This run uses the IHP SG13G2 PDK with a modified .lib file. The gates' delay, capacitance and power values were changed, so the results differ from those of the original IHP SG13G2. The other PDK files (.lef, .gds, wire RC) are unchanged.

### config.mk
export PLATFORM = ihp-sg13g2
export DESIGN_NAME = gamecube_command_assembler
export DESIGN_NICKNAME = d
export VERILOG_FILES = /design/src/rtl/gamecube_pkg.sv /design/src/rtl/gamecube_idle_timer.sv /design/src/rtl/gamecube_command_assembler.sv
export SDC_FILE = /design/constraint.sdc
export NUM_CORES = 1
export LEC_CHECK = 0
export BUFFER_PORTS_ARGS = -buffer_cell sg13g2_buf_2
export CAP_MARGIN = 20
export CORE_MARGIN = 17
export CORE_UTILIZATION = 40
export CTS_CLUSTER_DIAMETER = 120
export DETAILED_ROUTE_END_ITERATION = 6
export GPL_TIMING_DRIVEN = 0
export HOLD_SLACK_MARGIN = 0.06
export LIB_FILES = /design/modified/sg13g2_stdcell_typ_1p20V_25C.lib
export PLACE_DENSITY = 0.61
export SYNTH_ARGS = -nofsm -noshare
export SYNTH_HDL_FRONTEND = slang
export SYNTH_SLANG_ARGS = --single-unit
### constraint.sdc
create_clock -name CLK -period 3.8 [get_ports CLK]
set_clock_uncertainty 0.2 [all_clocks]
set_input_delay 0.38 -clock CLK [delete_from_list [all_inputs] [get_ports CLK]]
set_output_delay 0.38 -clock CLK [all_outputs]
set_load 0.01 [all_outputs]
### src/rtl/gamecube_pkg.sv
// Shared constants for the GameCube controller command path.
// Opcodes, frame lengths and the FSM state type.
package gamecube_pkg;

    localparam logic [7:0] OP_ID        = 8'h00;
    localparam logic [7:0] OP_STATUS    = 8'h40;
    localparam logic [7:0] OP_ORIGIN    = 8'h41;
    localparam logic [7:0] OP_CALIBRATE = 8'h42;
    localparam logic [7:0] OP_RESET     = 8'hFF;

    localparam int SHORT_FRAME_BITS     = 9;
    localparam int LONG_FRAME_BITS      = 25;
    localparam int DEFAULT_IDLE_TIMEOUT = 8;

    localparam int CMD_W   = 24;
    localparam int SHIFT_W = 25;
    localparam int CNT_W   = 5;

    typedef enum logic {
        ST_IDLE,
        ST_RECEIVING
    } asm_state_e;

    function automatic logic is_short(input logic [CNT_W-1:0] cnt);
        return cnt == CNT_W'(SHORT_FRAME_BITS);
    endfunction

    function automatic logic is_long(input logic [CNT_W-1:0] cnt);
        return cnt == CNT_W'(LONG_FRAME_BITS);
    endfunction

endpackage

### src/rtl/gamecube_idle_timer.sv
// Counts consecutive idle cycles of the serial line.
// Strobes on the cycle whose edge brings the count to IDLE_TIMEOUT.
module gamecube_idle_timer
    import gamecube_pkg::*;
#(
    parameter int IDLE_TIMEOUT = DEFAULT_IDLE_TIMEOUT
) (
    input  logic clk_i,
    input  logic rst_i,
    input  logic dataline_i,
    input  logic valid_data_i,
    input  logic enable_i,
    output logic timeout_o
);

    localparam int CW = $clog2(IDLE_TIMEOUT + 1);

    logic [CW-1:0] cnt_q;
    logic [CW-1:0] cnt_d;
    logic          idle_c;

    assign idle_c = enable_i && dataline_i && !valid_data_i;

    always_comb begin
        cnt_d     = '0;
        timeout_o = 1'b0;
        if (idle_c) begin
            if (cnt_q == CW'(IDLE_TIMEOUT - 1)) begin
                timeout_o = 1'b1;
            end else begin
                cnt_d = cnt_q + 1'b1;
            end
        end
    end

    always_ff @(posedge clk_i) begin
        if (rst_i) begin
            cnt_q <= '0;
        end else begin
            cnt_q <= cnt_d;
        end
    end

endmodule

### src/rtl/gamecube_command_assembler.sv
// Assembles decoded bits into 1- or 3-byte commands.
// Frames end on line idle; output uses a valid/ready hold.
module gamecube_command_assembler
    import gamecube_pkg::*;
#(
    parameter int IDLE_TIMEOUT = DEFAULT_IDLE_TIMEOUT
) (
    input  logic             CLK,
    input  logic             RST,
    input  logic             DATALINE,
    input  logic             RX,
    input  logic             VALID_DATA,
    input  logic             CMD_READY,
    output logic [CMD_W-1:0] CMD,
    output logic [1:0]       CMD_LEN,
    output logic             CMD_VALID,
    output logic             CMD_ERROR,
    output logic             CMD_OVERRUN
);

    asm_state_e         state_q, state_d;
    logic [SHIFT_W-1:0] shift_q, shift_d;
    logic [CNT_W-1:0]   bitcnt_q, bitcnt_d;
    logic [CMD_W-1:0]   cmd_q, cmd_d;
    logic [1:0]         len_q, len_d;
    logic               valid_q, valid_d;
    logic               err_q, err_d;
    logic               ovr_q, ovr_d;

    logic timeout;
    logic accept;
    logic good;
    logic rx_en;

    assign rx_en  = (state_q == ST_RECEIVING);
    assign accept = valid_q && CMD_READY;
    assign good   = (is_short(bitcnt_q) || is_long(bitcnt_q))
                    && shift_q[0];

    gamecube_idle_timer #(
        .IDLE_TIMEOUT(IDLE_TIMEOUT)
    ) u_idle_timer (
        .clk_i       (CLK),
        .rst_i       (RST),
        .dataline_i  (DATALINE),
        .valid_data_i(VALID_DATA),
        .enable_i    (rx_en),
        .timeout_o   (timeout)
    );

    always_comb begin
        state_d  = state_q;
        shift_d  = shift_q;
        bitcnt_d = bitcnt_q;
        cmd_d    = cmd_q;
        len_d    = len_q;
        valid_d  = valid_q && !accept;
        err_d    = 1'b0;
        ovr_d    = 1'b0;

        unique case (state_q)
            ST_IDLE: begin
                if (VALID_DATA) begin
                    shift_d  = {shift_q[SHIFT_W-2:0], RX};
                    bitcnt_d = bitcnt_q + 1'b1;
                    state_d  = ST_RECEIVING;
                end
            end
            ST_RECEIVING: begin
                if (VALID_DATA) begin
                    shift_d = {shift_q[SHIFT_W-2:0], RX};
                    if (bitcnt_q != '1) begin
                        bitcnt_d = bitcnt_q + 1'b1;
                    end
                end else if (timeout) begin
                    state_d  = ST_IDLE;
                    shift_d  = '0;
                    bitcnt_d = '0;
                    if (!good) begin
                        err_d = 1'b1;
                    end else if (valid_q && !accept) begin
                        ovr_d = 1'b1;
                    end else begin
                        valid_d = 1'b1;
                        if (is_short(bitcnt_q)) begin
                            cmd_d = {shift_q[8:1], 16'h0000};
                            len_d = 2'd1;
                        end else begin
                            cmd_d = shift_q[SHIFT_W-1:1];
                            len_d = 2'd3;
                        end
                    end
                end
            end
            default: state_d = ST_IDLE;
        endcase
    end

    always_ff @(posedge CLK) begin
        if (RST) begin
            state_q  <= ST_IDLE;
            shift_q  <= '0;
            bitcnt_q <= '0;
            cmd_q    <= '0;
            len_q    <= '0;
            valid_q  <= 1'b0;
            err_q    <= 1'b0;
            ovr_q    <= 1'b0;
        end else begin
            state_q  <= state_d;
            shift_q  <= shift_d;
            bitcnt_q <= bitcnt_d;
            cmd_q    <= cmd_d;
            len_q    <= len_d;
            valid_q  <= valid_d;
            err_q    <= err_d;
            ovr_q    <= ovr_d;
        end
    end

    assign CMD         = cmd_q;
    assign CMD_LEN     = len_q;
    assign CMD_VALID   = valid_q;
    assign CMD_ERROR   = err_q;
    assign CMD_OVERRUN = ovr_q;

endmodule
### ihp-sg13g2_excerpts/config.mk
# From ihp-sg13g2/config.mk (excerpt)
# The design's config.mk overrides what is set with ?=.
export DONT_USE_CELLS += \
sg13g2_lgcp_1 \
sg13g2_sighold \
sg13g2_slgcp_1 \
sg13g2_dfrbp_2
export IO_PLACER_V ?= Metal2
export IO_PLACER_H ?= Metal3
export MIN_ROUTING_LAYER    ?= Metal2
export MAX_ROUTING_LAYER    ?= Metal5
### ihp-sg13g2_excerpts/tech.lef
# From ihp-sg13g2/lef/sg13g2_tech.lef (excerpt)
LAYER Metal2
  TYPE ROUTING ;
  DIRECTION VERTICAL ;
  PITCH 0.48 ;
  WIDTH 0.20 ;
END Metal2
LAYER Metal3
  TYPE ROUTING ;
  DIRECTION HORIZONTAL ;
  PITCH 0.42 ;
  WIDTH 0.20 ;
END Metal3
LAYER Metal4
  TYPE ROUTING ;
  DIRECTION VERTICAL ;
  PITCH 0.48 ;
  WIDTH 0.20 ;
END Metal4
LAYER Metal5
  TYPE ROUTING ;
  DIRECTION HORIZONTAL ;
  PITCH 0.42 ;
  WIDTH 0.20 ;
END Metal5
# From ihp-sg13g2/lef/sg13g2_stdcell.lef (excerpt)
SITE CoreSite
  CLASS CORE ;
  SIZE 0.48 BY 3.78 ;
END CoreSite
### ihp-sg13g2_excerpts/setRC.tcl
# From ihp-sg13g2/setRC.tcl (excerpt)
# kohm/um and pF/um, for estimates until the routed wires are extracted.
set_layer_rc -layer Metal2 -resistance 2.53519E-03 -capacitance 1.69121E-04
set_layer_rc -layer Metal3 -resistance 1.54329E-03 -capacitance 1.82832E-04
set_layer_rc -layer Metal4 -resistance 6.31424E-04 -capacitance 1.66454E-04
set_layer_rc -layer Metal5 -resistance 6.84051E-04 -capacitance 8.57431E-05
set_wire_rc -signal -resistance 2.07259E-03 -capacitance 1.73072E-04
set_wire_rc -clock -resistance 2.48603E-03 -capacitance 1.44812E-04
### ihp-sg13g2_excerpts/modified/cells.lib
/* modified .lib (not the original values) */
/* An excerpt, not the whole library; the values are the modified ones that the flow read. Cells:
   for some kinds of gate, the type with the most instances after synthesis of the first run. Some
   cells of the worst setup path after synthesis of the first run are included. Delay tables are
   given for some arcs of that path, cut to the rows and columns near its slews and loads. Further
   tables are examples, with their first few index points only. Everything else is left out. */
/* /design/modified/sg13g2_stdcell_typ_1p20V_25C.lib (modified) */
library (sg13g2_stdcell_typ_1p20V_25C) {
  delay_model : table_lookup;
  capacitive_load_unit (1,pf);
  leakage_power_unit : "1pW";
  time_unit : "1ns";
  voltage_unit : "1V";
  nom_voltage : 1.2;
  power_lut_template (POWER_7x7ds1) {
    variable_1 : input_transition_time;
    variable_2 : total_output_net_capacitance;
  }
  lu_table_template (TIMING_DELAY_7x7ds1) {
    variable_1 : input_net_transition;
    variable_2 : total_output_net_capacitance;
  }
  power_lut_template (passive_POWER_7x1ds1) {
    variable_1 : input_transition_time;
  }
  cell (sg13g2_a22oi_1) {
    area : 10.8486;
    cell_leakage_power : 72.2098;
    pin (Y) {
      direction : "output";
      function : "!((A1*A2)+(B1*B2))";
      timing () {
        related_pin : "A1";
        timing_sense : negative_unate;
        timing_type : combinational;
        cell_rise (TIMING_DELAY_7x7ds1) {
          index_1 ("0.0186, 0.0966");
          index_2 ("0.001, 0.0234");
          values ( \
            "0.0708386, 0.24307", \
            "0.107457, 0.286701" \
          );
        }
      }
      internal_power () {
        related_pin : "B2";
        rise_power (POWER_7x7ds1) {
          index_1 ("0.0186, 0.0966");
          index_2 ("0.001, 0.0234");
          values ( \
            "0.00467617, 0.00511773", \
            "0.00419764, 0.00470912" \
          );
        }
      }
    }
    pin (A1) {
      direction : "input";
      capacitance : 0.00328983;
    }
    pin (A2) {
      direction : "input";
      capacitance : 0.00328143;
    }
    pin (B1) {
      direction : "input";
      capacitance : 0.00322014;
    }
    pin (B2) {
      direction : "input";
      capacitance : 0.00319631;
    }
  }
  cell (sg13g2_and4_1) {
    area : 14.5152;
    cell_leakage_power : 127.604;
    pin (X) {
      direction : "output";
      function : "(A*B*C*D)";
      timing () {
        related_pin : "A";
        timing_sense : positive_unate;
        timing_type : combinational;
        cell_rise (TIMING_DELAY_7x7ds1) {
          index_1 ("0.0186, 0.0966, 0.174");
          index_2 ("0.001, 0.0234");
          values ( \
            "0.134264, 0.232047", \
            "0.169755, 0.268347", \
            "0.198741, 0.298416" \
          );
        }
      }
    }
    pin (A) {
      direction : "input";
      capacitance : 0.00272524;
    }
    pin (B) {
      direction : "input";
      capacitance : 0.00287016;
    }
    pin (C) {
      direction : "input";
      capacitance : 0.00286487;
    }
    pin (D) {
      direction : "input";
      capacitance : 0.00287402;
    }
  }
  cell (sg13g2_buf_1) {
    area : 7.2576;
    cell_leakage_power : 58.468;
    pin (X) {
      direction : "output";
      function : "A";
    }
    pin (A) {
      direction : "input";
      capacitance : 0.00321401;
    }
  }
  cell (sg13g2_buf_2) {
    area : 9.072;
    pin (X) {
      direction : "output";
      function : "A";
      timing () {
        related_pin : "A";
        timing_sense : positive_unate;
        timing_type : combinational;
        cell_rise (TIMING_DELAY_7x7ds1) {
          index_1 ("0.3294, 0.6408");
          index_2 ("0.001, 0.0468");
          values ( \
            "0.253635, 0.38133", \
            "0.333555, 0.477663" \
          );
        }
      }
    }
    pin (A) {
      direction : "input";
      capacitance : 0.00371935;
    }
  }
  cell (sg13g2_dfrbpq_1) {
    area : 48.9888;
    cell_leakage_power : 234.837;
    pin (Q) {
      direction : "output";
      function : "IQ";
      timing () {
        related_pin : "CLK";
        timing_sense : non_unate;
        timing_type : rising_edge;
        cell_rise (TIMING_DELAY_7x7ds1) {
          index_1 ("0.0186, 0.0966");
          index_2 ("0.001, 0.0234");
          values ( \
            "0.256352, 0.363352", \
            "0.317968, 0.425911" \
          );
        }
      }
    }
    pin (CLK) {
      direction : "input";
      capacitance : 0.00324053;
      internal_power () {
        rise_power (passive_POWER_7x1ds1) {
          index_1 ("0.0186, 0.0966, 0.174");
          values ( \
            "0.0144713, 0.0139653, 0.0139998" \
          );
        }
      }
    }
    pin (D) {
      direction : "input";
      capacitance : 0.00166096;
    }
    pin (RESET_B) {
      direction : "input";
      capacitance : 0.00595139;
    }
    ff (IQ,IQN) {
      clear : "RESET_B'";
      clocked_on : "CLK";
      next_state : "D";
    }
  }
  cell (sg13g2_inv_1) {
    area : 5.4432;
    cell_leakage_power : 51.6626;
    pin (Y) {
      direction : "output";
      function : "!(A)";
      timing () {
        related_pin : "A";
        timing_sense : negative_unate;
        timing_type : combinational;
        cell_rise (TIMING_DELAY_7x7ds1) {
          index_1 ("0.0186, 0.0966, 0.174");
          index_2 ("0.001, 0.0234");
          values ( \
            "0.0217986, 0.0899907", \
            "0.0422234, 0.135022", \
            "0.0524269, 0.170692" \
          );
        }
      }
    }
    pin (A) {
      direction : "input";
      capacitance : 0.0030395;
    }
  }
  cell (sg13g2_mux2_1) {
    area : 18.144;
    cell_leakage_power : 133.023;
    pin (X) {
      direction : "output";
      function : "(!S*A0)+(S*A1)";
      timing () {
        related_pin : "A0";
        timing_sense : positive_unate;
        timing_type : combinational;
        cell_rise (TIMING_DELAY_7x7ds1) {
          index_1 ("0.0186, 0.0966");
          index_2 ("0.001, 0.0234, 0.039");
          values ( \
            "0.108867, 0.206182, 0.267351", \
            "0.157805, 0.255578, 0.31688" \
          );
        }
      }
    }
    pin (A0) {
      direction : "input";
      capacitance : 0.00300299;
    }
    pin (A1) {
      direction : "input";
      capacitance : 0.00311538;
    }
    pin (S) {
      direction : "input";
      capacitance : 0.00545433;
    }
  }
  cell (sg13g2_nand2b_2) {
    area : 14.5152;
    pin (Y) {
      direction : "output";
      function : "!(!A_N*B)";
      timing () {
        related_pin : "A_N";
        timing_sense : positive_unate;
        timing_type : combinational;
        cell_fall (TIMING_DELAY_7x7ds1) {
          index_1 ("0.0186, 0.0966");
          index_2 ("0.001, 0.0468, 0.078");
          values ( \
            "0.0892664, 0.199527, 0.270272", \
            "0.12973, 0.240229, 0.311065" \
          );
        }
      }
    }
    pin (A_N) {
      direction : "input";
      capacitance : 0.00224367;
    }
    pin (B) {
      direction : "input";
      capacitance : 0.00572797;
    }
  }
  cell (sg13g2_nand3_1) {
    area : 9.072;
    cell_leakage_power : 55.7983;
    pin (Y) {
      direction : "output";
      function : "!(A*B*C)";
    }
    pin (A) {
      direction : "input";
      capacitance : 0.00293737;
    }
    pin (B) {
      direction : "input";
      capacitance : 0.00306968;
    }
    pin (C) {
      direction : "input";
      capacitance : 0.00303875;
    }
  }
  cell (sg13g2_nor2_1) {
    area : 7.2576;
    cell_leakage_power : 72.9727;
    pin (Y) {
      direction : "output";
      function : "!(A+B)";
      timing () {
        related_pin : "B";
        timing_sense : negative_unate;
        timing_type : combinational;
        cell_fall (TIMING_DELAY_7x7ds1) {
          index_1 ("0.0966, 0.174, 0.3294");
          index_2 ("0.001, 0.0234");
          values ( \
            "0.0730021, 0.20243", \
            "0.0921787, 0.260525", \
            "0.116389, 0.347395" \
          );
        }
      }
      internal_power () {
        related_pin : "B";
        rise_power (POWER_7x7ds1) {
          index_1 ("0.0186, 0.0966");
          index_2 ("0.001, 0.0234, 0.039");
          values ( \
            "0.00212556, 0.00252312, 0.00252551", \
            "0.00204618, 0.0022821, 0.0023159" \
          );
        }
      }
    }
    pin (A) {
      direction : "input";
      capacitance : 0.0035576;
    }
    pin (B) {
      direction : "input";
      capacitance : 0.0034153;
    }
  }
  cell (sg13g2_nor3_1) {
    area : 9.072;
    pin (Y) {
      direction : "output";
      function : "!(A+B+C)";
      timing () {
        related_pin : "B";
        timing_sense : negative_unate;
        timing_type : combinational;
        cell_rise (TIMING_DELAY_7x7ds1) {
          index_1 ("0.0186, 0.0966");
          index_2 ("0.001, 0.0234, 0.039");
          values ( \
            "0.120546, 0.456579, 0.68771", \
            "0.163056, 0.505131, 0.736884" \
          );
        }
      }
    }
    pin (A) {
      direction : "input";
      capacitance : 0.00352285;
    }
    pin (B) {
      direction : "input";
      capacitance : 0.00353604;
    }
    pin (C) {
      direction : "input";
      capacitance : 0.00339155;
    }
  }
  cell (sg13g2_nor4_2) {
    area : 21.7728;
    pin (Y) {
      direction : "output";
      function : "!(A+B+C+D)";
      timing () {
        related_pin : "B";
        timing_sense : negative_unate;
        timing_type : combinational;
        cell_rise (TIMING_DELAY_7x7ds1) {
          index_1 ("0.0186, 0.0966, 0.174");
          index_2 ("0.001, 0.0468, 0.078");
          values ( \
            "0.179819, 0.644243, 0.956072", \
            "0.222695, 0.689365, 1.00182", \
            "0.2506, 0.72525, 1.03836" \
          );
        }
      }
    }
    pin (A) {
      direction : "input";
      capacitance : 0.00673789;
    }
    pin (B) {
      direction : "input";
      capacitance : 0.00668908;
    }
    pin (C) {
      direction : "input";
      capacitance : 0.00663631;
    }
    pin (D) {
      direction : "input";
      capacitance : 0.00647474;
    }
  }
  cell (sg13g2_o21ai_1) {
    area : 9.072;
    cell_leakage_power : 100.046;
    pin (Y) {
      direction : "output";
      function : "!((A1+A2)*B1)";
      timing () {
        related_pin : "A1";
        timing_sense : negative_unate;
        timing_type : combinational;
        cell_rise (TIMING_DELAY_7x7ds1) {
          index_1 ("0.0186, 0.0966, 0.174");
          index_2 ("0.001, 0.0234");
          values ( \
            "0.0882308, 0.295188", \
            "0.12586, 0.337962", \
            "0.150327, 0.37457" \
          );
        }
      }
    }
    pin (A1) {
      direction : "input";
      capacitance : 0.0032704;
    }
    pin (A2) {
      direction : "input";
      capacitance : 0.00324038;
    }
    pin (B1) {
      direction : "input";
      capacitance : 0.00311334;
    }
  }
  cell (sg13g2_or4_1) {
    area : 14.5152;
    cell_leakage_power : 91.8407;
    pin (X) {
      direction : "output";
      function : "(A+B+C+D)";
      timing () {
        related_pin : "D";
        timing_sense : positive_unate;
        timing_type : combinational;
        cell_fall (TIMING_DELAY_7x7ds1) {
          index_1 ("0.0186, 0.0966, 0.174");
          index_2 ("0.001, 0.0234");
          values ( \
            "0.209668, 0.338884", \
            "0.248198, 0.377941", \
            "0.283917, 0.414254" \
          );
        }
      }
    }
    pin (A) {
      direction : "input";
      capacitance : 0.00323481;
    }
    pin (B) {
      direction : "input";
      capacitance : 0.00312144;
    }
    pin (C) {
      direction : "input";
      capacitance : 0.00308049;
    }
    pin (D) {
      direction : "input";
      capacitance : 0.00297786;
    }
  }
  cell (sg13g2_tiehi) {
    area : 7.2576;
    cell_leakage_power : 34.259;
    pin (L_HI) {
      direction : "output";
      function : "1";
    }
  }
  cell (sg13g2_xnor2_1) {
    area : 14.5152;
    cell_leakage_power : 85.6975;
    pin (Y) {
      direction : "output";
      function : "!(A^B)";
      timing () {
        related_pin : "A";
        timing_sense : non_unate;
        timing_type : combinational;
        cell_rise (TIMING_DELAY_7x7ds1) {
          index_1 ("0.0186, 0.0966");
          index_2 ("0.001, 0.0234");
          values ( \
            "0.0685391, 0.234883", \
            "0.103242, 0.275415" \
          );
        }
      }
    }
    pin (A) {
      direction : "input";
      capacitance : 0.00612775;
    }
    pin (B) {
      direction : "input";
      capacitance : 0.00554626;
    }
  }
}
The following results are with the modified .lib, not the original.
# Use of the excerpt's cells after synthesis of the first run
# synth_cells_by_type
lib_cell,n,total_area_um2
dfrbpq_1,64,3135.3
nor2_1,51,370.1
a22oi_1,28,303.8
nand3_1,22,199.6
buf_1,22,159.7
nor3_1,13,117.9
mux2_1,9,163.3
inv_1,5,27.2
or4_1,2,29.0
buf_2,2,18.1
o21ai_1,2,18.1
nor4_2,1,21.8
and4_1,1,14.5
nand2b_2,1,14.5
xnor2_1,1,14.5
tiehi,1,7.3
types not in the excerpt (8),79,687.7
total,304,5302.4

# Slew, load and delay along the worst setup path after synthesis of the first run
# OpenSTA, ideal clock, no wires.
# synth_path_start
path_kind,in2reg
port_arrival_ns,0.3800
# synth_arcs
lib_cell,pins,edges,input_transition_ns,fanout,load_pF,cell_delay_ns
nand2b_2,A_N->Y,fall->fall,0.0000,6,0.0196,0.1245
or4_1,D->X,fall->fall,0.0904,1,0.0037,0.2605
buf_2,A->X,fall->fall,0.0660,8,0.0287,0.2004
nor4_2,B->Y,fall->rise,0.0940,7,0.0245,0.4612
buf_2,A->X,rise->rise,0.4605,10,0.0330,0.3813
nor2_1,B->Y,rise->fall,0.1455,1,0.0036,0.1026
nor3_1,B->Y,fall->rise,0.0704,1,0.0016,0.1586
# synth_capture
arrival_ns,2.0691
required_time_ns,3.3533
setup_slack_ns,1.2842

The following results are with the modified .lib, not the original.
==> results.tsv, run 1 <==
stage	metric	value	unit
floorplan	core-area	12580	um2
placed_design	hpwl	7433	um
sta	slew_viol_final	0	
layout	final_nets	454	
layout	antenna_cells	0	
floorplan	dieHeight	149.1	um
power_and_ir_drop	peakVddDrop	3.138	mV
worst_setup_path	worstPathMaxFanout	8	
logic_synthesis	syn_area	5303	um2
flow_run	max_cap_violations	0	
floorplan	rows	29	
placed_design	place_ws	0.3250	ns
worst_setup_path	rr_endpoint	CMD[23]	
drt	wire_per_inst	21.90	um
sta	setup_violations	0	
clock_network	cts-root-buf	buf_4	
logic_synthesis	ys_seq_area_frac	0.5913	
logic_synthesis	ys.flop_type	dfrbpq_1	
drt	post-route-drc-count	0	
grt	antenna_found_initial	0	
drt	wl	9769	um
clock_network	postCtsSetupRepairBufs	0	
logic_synthesis	syn_area_per_cell	17.45	um2
clock_network	cts_buffer_depth	2	
grt	grt_max_degree	17	
floorplan	nWellTaps	0	
layout	layout-drive-gt1-share	0.1233	
grt	grt_pass1_wl	16220	um
drt	drt_iter0_markers	116	
outcome	violations	max-fanout violations	
sta	finalCritPeriodShare	0.8818	
worst_setup_path	ff2ff_setup_slack	0.60	ns
sta	finalSetupTns	0	ns
floorplan	start_util	0.4217	
sta	relSlewSlack	0.7252	
floorplan	fp.dieW	149.1	um
sta	setup_ws	0.4491	ns
worst_setup_path	crit_path_start_kind	input port	
sta	worstMarginPinSlew	0.6890	ns
clock_network	cts_tree	done	
logic_synthesis	synth_top_cell_by_area	dfrbpq_1	
floorplan	dieArea	22240	um2
clock_network	clk_latency	0.71	ns
drt	via_per_inst	5.419	
clock_network	clkSinkCount	64	
worst_setup_path	reg2reg_depth	8	
worst_setup_path	crit_arrival	3.61	ns
logic_synthesis	yosysWarnings	1	
logic_synthesis	syn-instance-count	304	
grt	grtUsageTotal	0.06628	
drt	dr.pass1.iters	4	
logic_synthesis	synth.distinct_cells	24	
grt	grt-ovfl-total	0	
worst_setup_path	end_kind	flop	
placed_design	gp_congestion	0.4703	
drt	ant_nets	0	
logic_synthesis	synth-seq-cells	64	
drt	num_vias	2417	
sta	rsz0062_at_grt	no	
outcome	outcome	finished, violations left	
hold_path	min_from	CMD[4]	
logic_synthesis	synth_area_leaders	dfrbpq_1 59%, nor2_1 7.0%, a22oi_1 5.7%	
layout	syn2layout_area_growth	26.86	%
placed_design	dp.cells	422	
placed_design	io_buffers	34	
worst_setup_path	cp.required	4.06	ns
layout	layout.cells.non_filler	446	
logic_synthesis	yosysMostFrequentCell	dfrbpq_1	
hold_path	min-delay-path-class	flop to flop	
clock_network	cts.repair.resized	0	
sta	drv_fanout	1	
floorplan	ios	35	
power_and_ir_drop	p_leak	229.3	nW
logic_synthesis	synth_top_area_frac	0.5913	
sta	fin_crit	3.351	ns
hold_path	hold_path_depth	2	
clock_network	numCtsBuffers	17	
clock_network	htreeDepth	4	
sta	hold_violations	0	
worst_setup_path	worstReg2RegStart	rx_en	
sta	max_freq	298.4	MHz
hold_path	min_to	CMD[4]	
clock_network	clkSlewWorstSetupHoldPaths	0.07	ns
logic_synthesis	ys_top_cells_by_count	64 x dfrbpq_1, 51 x nor2_1, 30 x nor2b_1, 28 x a22oi_1	
grt	grt_pass1_vias	2598	
power_and_ir_drop	power.density	287.1	nW/um2
worst_setup_path	crit_type	input port to flop	
what timing repair did:
action | in CTS | in global routing
hold buffers | 7 | 0
endpoints found under the hold margin | 10 | 0
endpoints found under the setup margin | 0 | 0
worst max-delay path by stage:
stage / startpoint / end
after floorplan: VALID_DATA / CMD_LEN[1]
after global placement: VALID_DATA / CMD[14]
after detailed placement: VALID_DATA / CMD[23]
after CTS: VALID_DATA / CMD[23]
after global routing: VALID_DATA / CMD[21]
final: VALID_DATA / CMD[23]
metrics by stage:
stage,hold slack [ns],power [mW],utilization,instance area (um2)
6_report,0.2864,1.931,0.5350,6728
5_1_grt,0.3098,1.983,0.5350,6728
4_1_cts,0.2932,1.940,0.5350,6728
2_1_floorplan,0.2149,1.238,-,5761
3_3_place_gp,0.2345,1.248,0.4826,6069
3_5_place_dp,0.2424,1.252,0.4947,6222
per-layer routing:
metal / up-vias / wire, um / GRT usage
Metal4: 2 / 152 / 0
Metal3: 30 / 4363 / 0.1042
Metal2: 1071 / 5251 / 0.1678
Metal5: - / 1 / 0
Metal1: 1314 / - / -
flip-flops by register name, indices dropped and copies added, names as in the netlist:
register            cells
shift_q                25
CMD                    24
bitcnt_q                5
u_idle_timer.cnt_q      4
CMD_LEN                 2
CMD_ERROR               1
CMD_OVERRUN             1
CMD_VALID               1
rx_en                   1
layout make-up:
type / instances / area, um2
Sequential cell: 64 / 3135
Buffer: 24 / 177.8
Clock buffer: 17 / 391.9
Tie cell: 64 / 464.5
Timing Repair Buffer: 62 / 575.2
Fill cell: 735 / 5848
Inverter: 5 / 27.22
Multi-Input combinational cell: 210 / 1956
cells by family (layout without fill, tap and decap cells):
kind of cell | after synthesis | count (layout) | synth area share
other | 1 | 64 | 0.001369
DFF | 64 | 64 | 0.5913
AOI/OAI and AO/OA | 50 | 50 | 0.09493
muxes | 9 | 9 | 0.03080
and+or+nand+nor | 149 | 149 | 0.2375
xor gates and xnor gates | 2 | 2 | 0.005475
buffers and inverters | 29 | 108 | 0.03867
critical path, cell delays in order:
cell and delay [ns]:
dlygate4sd3_1 0.61, buf_2 0.22, nand2b_2 0.20, or4_1 0.28, buf_2 0.23, nor4_2 0.66, buf_2 0.38, buf_1 0.31
nor2_1 0.14, nor3_1 0.20
placed cells by master (no fill, tap or decap):
master          n
nand4_1         1
nand3_1        22
and4_1          1
nor4_1          1
dfrbpq_1       64
inv_1           5
dlygate4sd3_1   7
xor2_1          1
xnor2_1         1
tiehi          64
nand2_1        21
a22oi_1        28
nand2b_1        3
o21ai_1         2
a21oi_1        20
buf_1          43
nor2_1         51
nor3_1         13
nor4_2          1
buf_4           1
or4_1           2
nor2b_1        30
mux2_1          9
buf_2          36
buf_8          16
or2_1           2
nand2b_2        1
where the power goes:
| group | total (mW) | internal, mW | switching, mW |
|---|---|---|---|
| registers | 1.19 | 1.18 | 0.00299 |
| clock network | 0.700 | 0.482 | 0.217 |
| logic | 0.0440 | 0.0160 | 0.0280 |
No activity file was read; power rests on OpenSTA's default activity.
==> run 2, diff against run 1 <==
CORE_UTILIZATION = 45   (was 40)
PLACE_DENSITY = 0.67   (was 0.61)
The following results are with the modified .lib, not the original.
==> run 2 against run 1 <==
The run still ends with max-fanout violations unresolved. Worst setup slack better by 0.078 ns. Die area is 8.6% lower. Critical path depth decreased by 2. Via count decreased by 2.4%. Clock power down 1%. First-iteration DRC count rose by 25%. Flip-flop and latch count did not move. Hold slack lost 0.18 ns. Sequential share of layout area rose by 0.11 points. Largest cell class unchanged. Highest routed layer is now Metal4.
==> results.tsv, run 2 (same netlist as run 1, synthesis figures left out) <==
stage	metric	value	unit	change
power_and_ir_drop	power.switching	0.2427	mW	-2.3%
grt	grt-ovfl-total	0		unchanged
worst_setup_path	max_stage_delay	0.69	ns	+0.03 ns
floorplan	rows	28		-3.4%
clock_network	postCtsSetupRepairBufs	0		unchanged
sta	setup_violations	0		unchanged
placed_design	hpwl	7070	um	-4.9%
worst_setup_path	critical_path.most_common_cell	buf_1		
drt	wire_per_inst	20.63	um	-5.8%
sta	relSlewSlack	0.7092		-0.01601
clock_network	cts.repair.resized	0		unchanged
power_and_ir_drop	p_comb_frac	0.022		about the same
power_and_ir_drop	p_clk_frac	0.360		-0.002
drt	wl	9179	um	-6.0%
worst_setup_path	cp.required	4.06	ns	about the same
drt	dr.pass1.iters	4		unchanged
clock_network	numCtsBuffers	17		unchanged
grt	grt_pass1_vias	2452		-5.6%
floorplan	fp.dieW	142.6	um	-4.4%
worst_setup_path	crit_arrival	3.53	ns	-0.08 ns
power_and_ir_drop	p_leak	189.4	nW	-17%
grt	grtUsageTotal	0.06566		-0.0006199
layout	regMostFlops	shift_q		
power_and_ir_drop	internal_power	1.680	mW	-0.18%
drt	via_per_inst	5.303		-2.1%
worst_setup_path	cp_num_buf_inv	3		-2
grt	antenna_found_initial	0		unchanged
clock_network	cts_buffer_depth	2		unchanged
sta	finalSetupTns	0	ns	unchanged
drt	drt_iter0_markers	145		+25%
floorplan	ios	35		unchanged
outcome	outcome	finished, violations left		
layout	final_cell_mix	64 x dfrbpq_1, 64 x tiehi, 51 x nor2_1, 43 x buf_1, 36 x buf_2		
clock_network	clkSlewWorstSetupHoldPaths	0.07	ns	about the same
floorplan	core-area	11430	um2	-9.1%
power_and_ir_drop	power.share.sequential	0.618		+0.003
floorplan	dieArea	20320	um2	-8.6%
sta	drv_fanout	1		unchanged
flow_run	max_cap_violations	0		unchanged
worst_setup_path	critical_path.top_delay_family	simple AND/OR/NAND/NOR gates		
floorplan	dieHeight	142.6	um	-4.4%
power_and_ir_drop	power.density	286.4	nW/um2	-0.22%
grt	grt_pass1_wl	14750	um	-9.1%
worst_setup_path	cp_slowest_cell	nor4_2		
sta	slew_viol_final	0		unchanged
power_and_ir_drop	p_total	1.922	mW	-0.46%
clock_network	htreeDepth	4		unchanged
layout	final_nets	453		-0.22%
worst_setup_path	worstReg2RegStart	rx_en		
floorplan	nWellTaps	0		unchanged
worst_setup_path	worstPathMaxFanout	8		unchanged
worst_setup_path	path_cells	nand2b_2, or4_1, buf_2, nor4_2, buf_1, buf_1, nand3_1, a21oi_1		
layout	layout-drive-gt1-share	0.1236		+0.0002771
power_and_ir_drop	p_sw_frac	0.1262		-0.002418
hold_path	min-delay-path-class	input port to flop		
layout	syn2layout_area_growth	26.55	%	
sta	rsz0062_at_grt	no		
sta	fin_crit	3.273	ns	-0.07757 ns
worst_setup_path	crit_type	flop to flop		
layout	fillerInstances	615		-16%
worst_setup_path	crit_path_start	rx_en		
sta	worstMarginPinSlew	0.7291	ns	+0.04014 ns
sta	max_freq	305.5	MHz	+2.4%
worst_setup_path	end_kind	flop		
layout	largest_reg_flops	25		unchanged
floorplan	start_util	0.4640		+0.04224
clock_network	cts-root-buf	buf_4		
layout	antenna_cells	0		unchanged
worst_setup_path	crit_path_start_kind	flop		
placed_design	gp_congestion	0.4644		-1.3%
clock_network	clkSinkCount	64		unchanged
clock_network	clk_latency	0.69	ns	-0.02 ns
power_and_ir_drop	peakVddDrop	3.298	mV	+5.1%
outcome	violations	max-fanout violations		
clock_network	holdBufCountCts	6		-1
sta	finalCritPeriodShare	0.8614		-0.02041
sta	hold_violations	0		unchanged
placed_design	io_buffers	34		unchanged
grt	grt_max_degree	17		unchanged
drt	ant_nets	0		unchanged
clock_network	cts_tree	done		
drt	post-route-drc-count	0		unchanged
hold_path	min_from	VALID_DATA		
drt	num_vias	2360		-2.4%
==> run 2: metrics by stage <==
stage | hold WS [ns] | cells | setup WS [ns] | util | cell area [um2]
final | 0.1023 | 445 | 0.5267 | 0.5871 | 6711
after floorplan | 0.2149 | 367 | 1.284 | - | 5761
after CTS | 0.07762 | 445 | 0.4905 | 0.5871 | 6711
after detailed placement | 0.2552 | 422 | 0.3043 | 0.5443 | 6222
after global routing | 0.1141 | 445 | 0.2118 | 0.5871 | 6711
after global placement | 0.2369 | 401 | 0.5567 | 0.5310 | 6069
==> run 2: worst register-to-register path: cells and delay by family (launching register included) <==
| family | cells | stage delay (ns) |
|---|---|---|
| simple gates | 4 | 1.33 |
| flops | 1 | 0.39 |
| compound gates | 1 | 0.13 |
| buf+inv | 3 | 0.99 |
==> run 2: final cells by class <==
type / count / area [um2] / area share
clock buffers: 17 / 391.9 / 0.05839
inverters: 5 / 27.22 / 0.004055
plain buffers: 24 / 177.8 / 0.02649
repair buffers: 61 / 558.8 / 0.08327
tie cells: 64 / 464.5 / 0.06921
flip-flops and latches: 64 / 3135 / 0.4672
multi-input cells: 210 / 1956 / 0.2914
==> run 2: power by group through the flow <==
stage,sequential [mW],clock (mW),combinational [mW]
floorplan,1.21,0,0.0250
global placement,1.21,0,0.0340
detailed placement,1.21,0,0.0382
CTS,1.19,0.704,0.0417
global route,1.19,0.739,0.0472
finish,1.19,0.692,0.0427
==> run 2: final timing paths <==
check	endpoint	slack, ns	cells past startpoint
setup / recovery	CMD[15]	0.53	8
hold / removal	bitcnt_q[4]	0.10	5
setup reg to reg	CMD[15]	0.53	8
hold reg to reg	CMD[0]	0.28	2
==> run 2: routing by layer <==
metal   up-vias  routed length [um]  global-route usage
Metal5        -                   0                   0
Metal3       20                4120              0.1069
Metal1     1313                   -                   -
Metal4        0                  42                   0
Metal2     1027                5016              0.1619
==> run 3, diff against run 2 <==
PLACE_DENSITY = 0.66   (was 0.67)
The following results are with the modified .lib, not the original.
==> run 3 against run 2 <==
The run still ends with max-fanout violations unresolved. Fmax is 0.72% higher. Non-clock buffer count stayed put. Global-route usage is 0.29 points higher. Core utilization stayed put. Worst setup slack better by 0.023 ns. Clock-buffer cell count stayed put. Sequential share of layout area stayed put. Largest cell class unchanged. Largest power group unchanged. Highest routed layer is now Metal5.
==> results.tsv, run 3 (same netlist as run 1, synthesis figures left out) <==
stage	metric	value	unit	change
drt	wire_per_inst	21.59	um	+4.7%
clock_network	postCtsSetupRepairBufs	0		unchanged
grt	grtUsageTotal	0.06856		+0.002901
clock_network	clkSlewWorstSetupHoldPaths	0.07	ns	about the same
sta	fin_crit	3.250	ns	-0.02329 ns
worst_setup_path	worstReg2RegStart	rx_en		
hold_path	hold_path_depth	5		unchanged
grt	antenna_found_initial	0		unchanged
worst_setup_path	rr_endpoint	CMD_LEN[1]		
grt	metal2_usage	0.1733		+0.01145
floorplan	dieArea	20320	um2	unchanged
floorplan	nWellTaps	0		unchanged
drt	ant_nets	0		unchanged
sta	finalCritPeriodShare	0.8553		-0.006128
layout	final_cell_area	6711	um2	unchanged
floorplan	fp.dieW	142.6	um	unchanged
placed_design	hpwl	7258	um	+2.7%
grt	grt_max_degree	17		unchanged
sta	hold_violations	0		unchanged
outcome	violations	max-fanout violations		
layout	regMostFlops	shift_q		
hold_path	min_from	VALID_DATA		
grt	grt.busiest_layer	Metal2		
drt	dr.pass1.iters	5		+1
sta	finalSetupTns	0	ns	unchanged
clock_network	cts-root-buf	buf_4		
clock_network	cts_buffer_depth	2		unchanged
layout	syn2layout_area_growth	26.55	%	unchanged
placed_design	place_ws	0.3300	ns	+0.02575 ns
grt	grt_pass1_wl	15450	um	+4.7%
drt	drt_iter0_markers	132		-9.0%
worst_setup_path	ff2ff_setup_slack	0.55	ns	+0.02 ns
layout	antenna_cells	0		unchanged
clock_network	holdBufCountCts	6		unchanged
layout	layout-drive-gt1-share	0.1236		unchanged
worst_setup_path	cp.required	4.03	ns	-0.03 ns
placed_design	placed_cell_area	6222	um2	unchanged
floorplan	rows	28		unchanged
clock_network	clk_latency	0.69	ns	about the same
power_and_ir_drop	peakVddDrop	2.469	mV	-25%
drt	via_per_inst	5.476		+3.3%
worst_setup_path	crit_arrival	3.48	ns	-0.05 ns
clock_network	numCtsBuffers	17		unchanged
hold_path	min-delay-path-class	input port to flop		
placed_design	gp_congestion	0.4545		-2.1%
grt	use_metal3	0.1067		-0.0001764
sta	worstMarginPinSlew	0.6870	ns	-0.04219 ns
hold_path	min_to	bitcnt_q[4]		
drt	num_vias	2437		+3.3%
grt	grt_pass1_vias	2513		+2.5%
floorplan	core-area	11430	um2	unchanged
power_and_ir_drop	p_leak	188.0	nW	-0.74%
layout	register_area	3135	um2	unchanged
floorplan	ios	35		unchanged
layout	multi_input_area	1956	um2	unchanged
power_and_ir_drop	power.density	287.2	nW/um2	+0.25%
sta	relSlewSlack	0.7260		+0.01683
flow_run	max_cap_violations	0		unchanged
drt	wl	9607	um	+4.7%
layout	final_cell_mix	64 x dfrbpq_1, 64 x tiehi, 51 x nor2_1, 43 x buf_1, 36 x buf_2		
clock_network	clkSinkCount	64		unchanged
drt	post-route-drc-count	0		unchanged
floorplan	dieHeight	142.6	um	unchanged
outcome	outcome	finished, violations left		
sta	setup_ws	0.5500	ns	+0.02329 ns
layout	largest_reg_flops	25		unchanged
placed_design	io_buffers	34		unchanged
layout	fillerInstances	638		+3.7%
sta	rsz0062_at_grt	no		
worst_setup_path	crit_path_start_kind	flop		
worst_setup_path	worstPathMaxFanout	8		unchanged
sta	max_freq	307.7	MHz	+0.72%
worst_setup_path	reg2reg_depth	8		unchanged
clock_network	cts.repair.resized	0		unchanged
sta	setup_violations	0		unchanged
clock_network	htreeDepth	4		unchanged
layout	final_nets	453		unchanged
floorplan	start_util	0.4640		unchanged
sta	drv_fanout	1		unchanged
sta	slew_viol_final	0		unchanged
grt	grt-ovfl-total	0		unchanged
worst_setup_path	crit_type	flop to flop		
grt	metal4_usage	0.002061		+0.002061
clock_network	cts_tree	done		
worst_setup_path	end_kind	flop		
[run 3: cell counts in the layout (fill, tap and decap cells not counted)]
No cell type changed its count.
[run 3: report_power, final]
| group | internal [mW] | total [mW] | switching (mW) |
|---|---|---|---|
| combinational | 0.0153 | 0.0433 | 0.0280 |
| clock | 0.480 | 0.697 | 0.216 |
| sequential | 1.18 | 1.19 | 0.00275 |
[run 3: how the worst max path moves through the flow]
stage | from | end | depth (start not counted)
2_1_floorplan | VALID_DATA | CMD_LEN[1] | 7
3_3_place_gp | VALID_DATA | CMD[15] | 8
3_5_place_dp | VALID_DATA | CMD_LEN[1] | 9
4_1_cts | rx_en | CMD_LEN[1] | 8
5_1_grt | rx_en | CMD_LEN[1] | 8
6_report | rx_en | CMD_LEN[1] | 8
[run 3: worst max-delay path, cell delays in order, from the launching register on]
cell	delay [ns]
dfrbpq_1	0.40
nand2b_2	0.17
or4_1	0.29
buf_2	0.24
nor4_2	0.65
buf_2	0.38
buf_1	0.30
nor2_1	0.14
nor3_1	0.21
[run 3: per-layer routing]
layer | wire, um | part of all wire
Metal3 | 4151 | 0.43
Metal5 | 18 | 0.0019
Metal2 | 5182 | 0.54
Metal4 | 254 | 0.026
[run 3: layout make-up]
type                    instances  share of cell area
clock buffers                  17             0.05839
inverters                       5            0.004055
repair buffers                 61             0.08327
tie cells                      64             0.06921
flip-flops and latches         64              0.4672
multi-input cells             210              0.2914
plain buffers                  24             0.02649
[run 3: stage by stage]
stage / utilization / power, mW / std cells / hold WS, ns
floorplan: - / 1.238 / 367 / 0.2149
global placement: 0.5310 / 1.247 / 401 / 0.2370
detailed placement: 0.5443 / 1.251 / 422 / 0.2359
CTS: 0.5871 / 1.938 / 445 / 0.07279
global route: 0.5871 / 1.977 / 445 / 0.1134
finish: 0.5871 / 1.927 / 445 / 0.1023
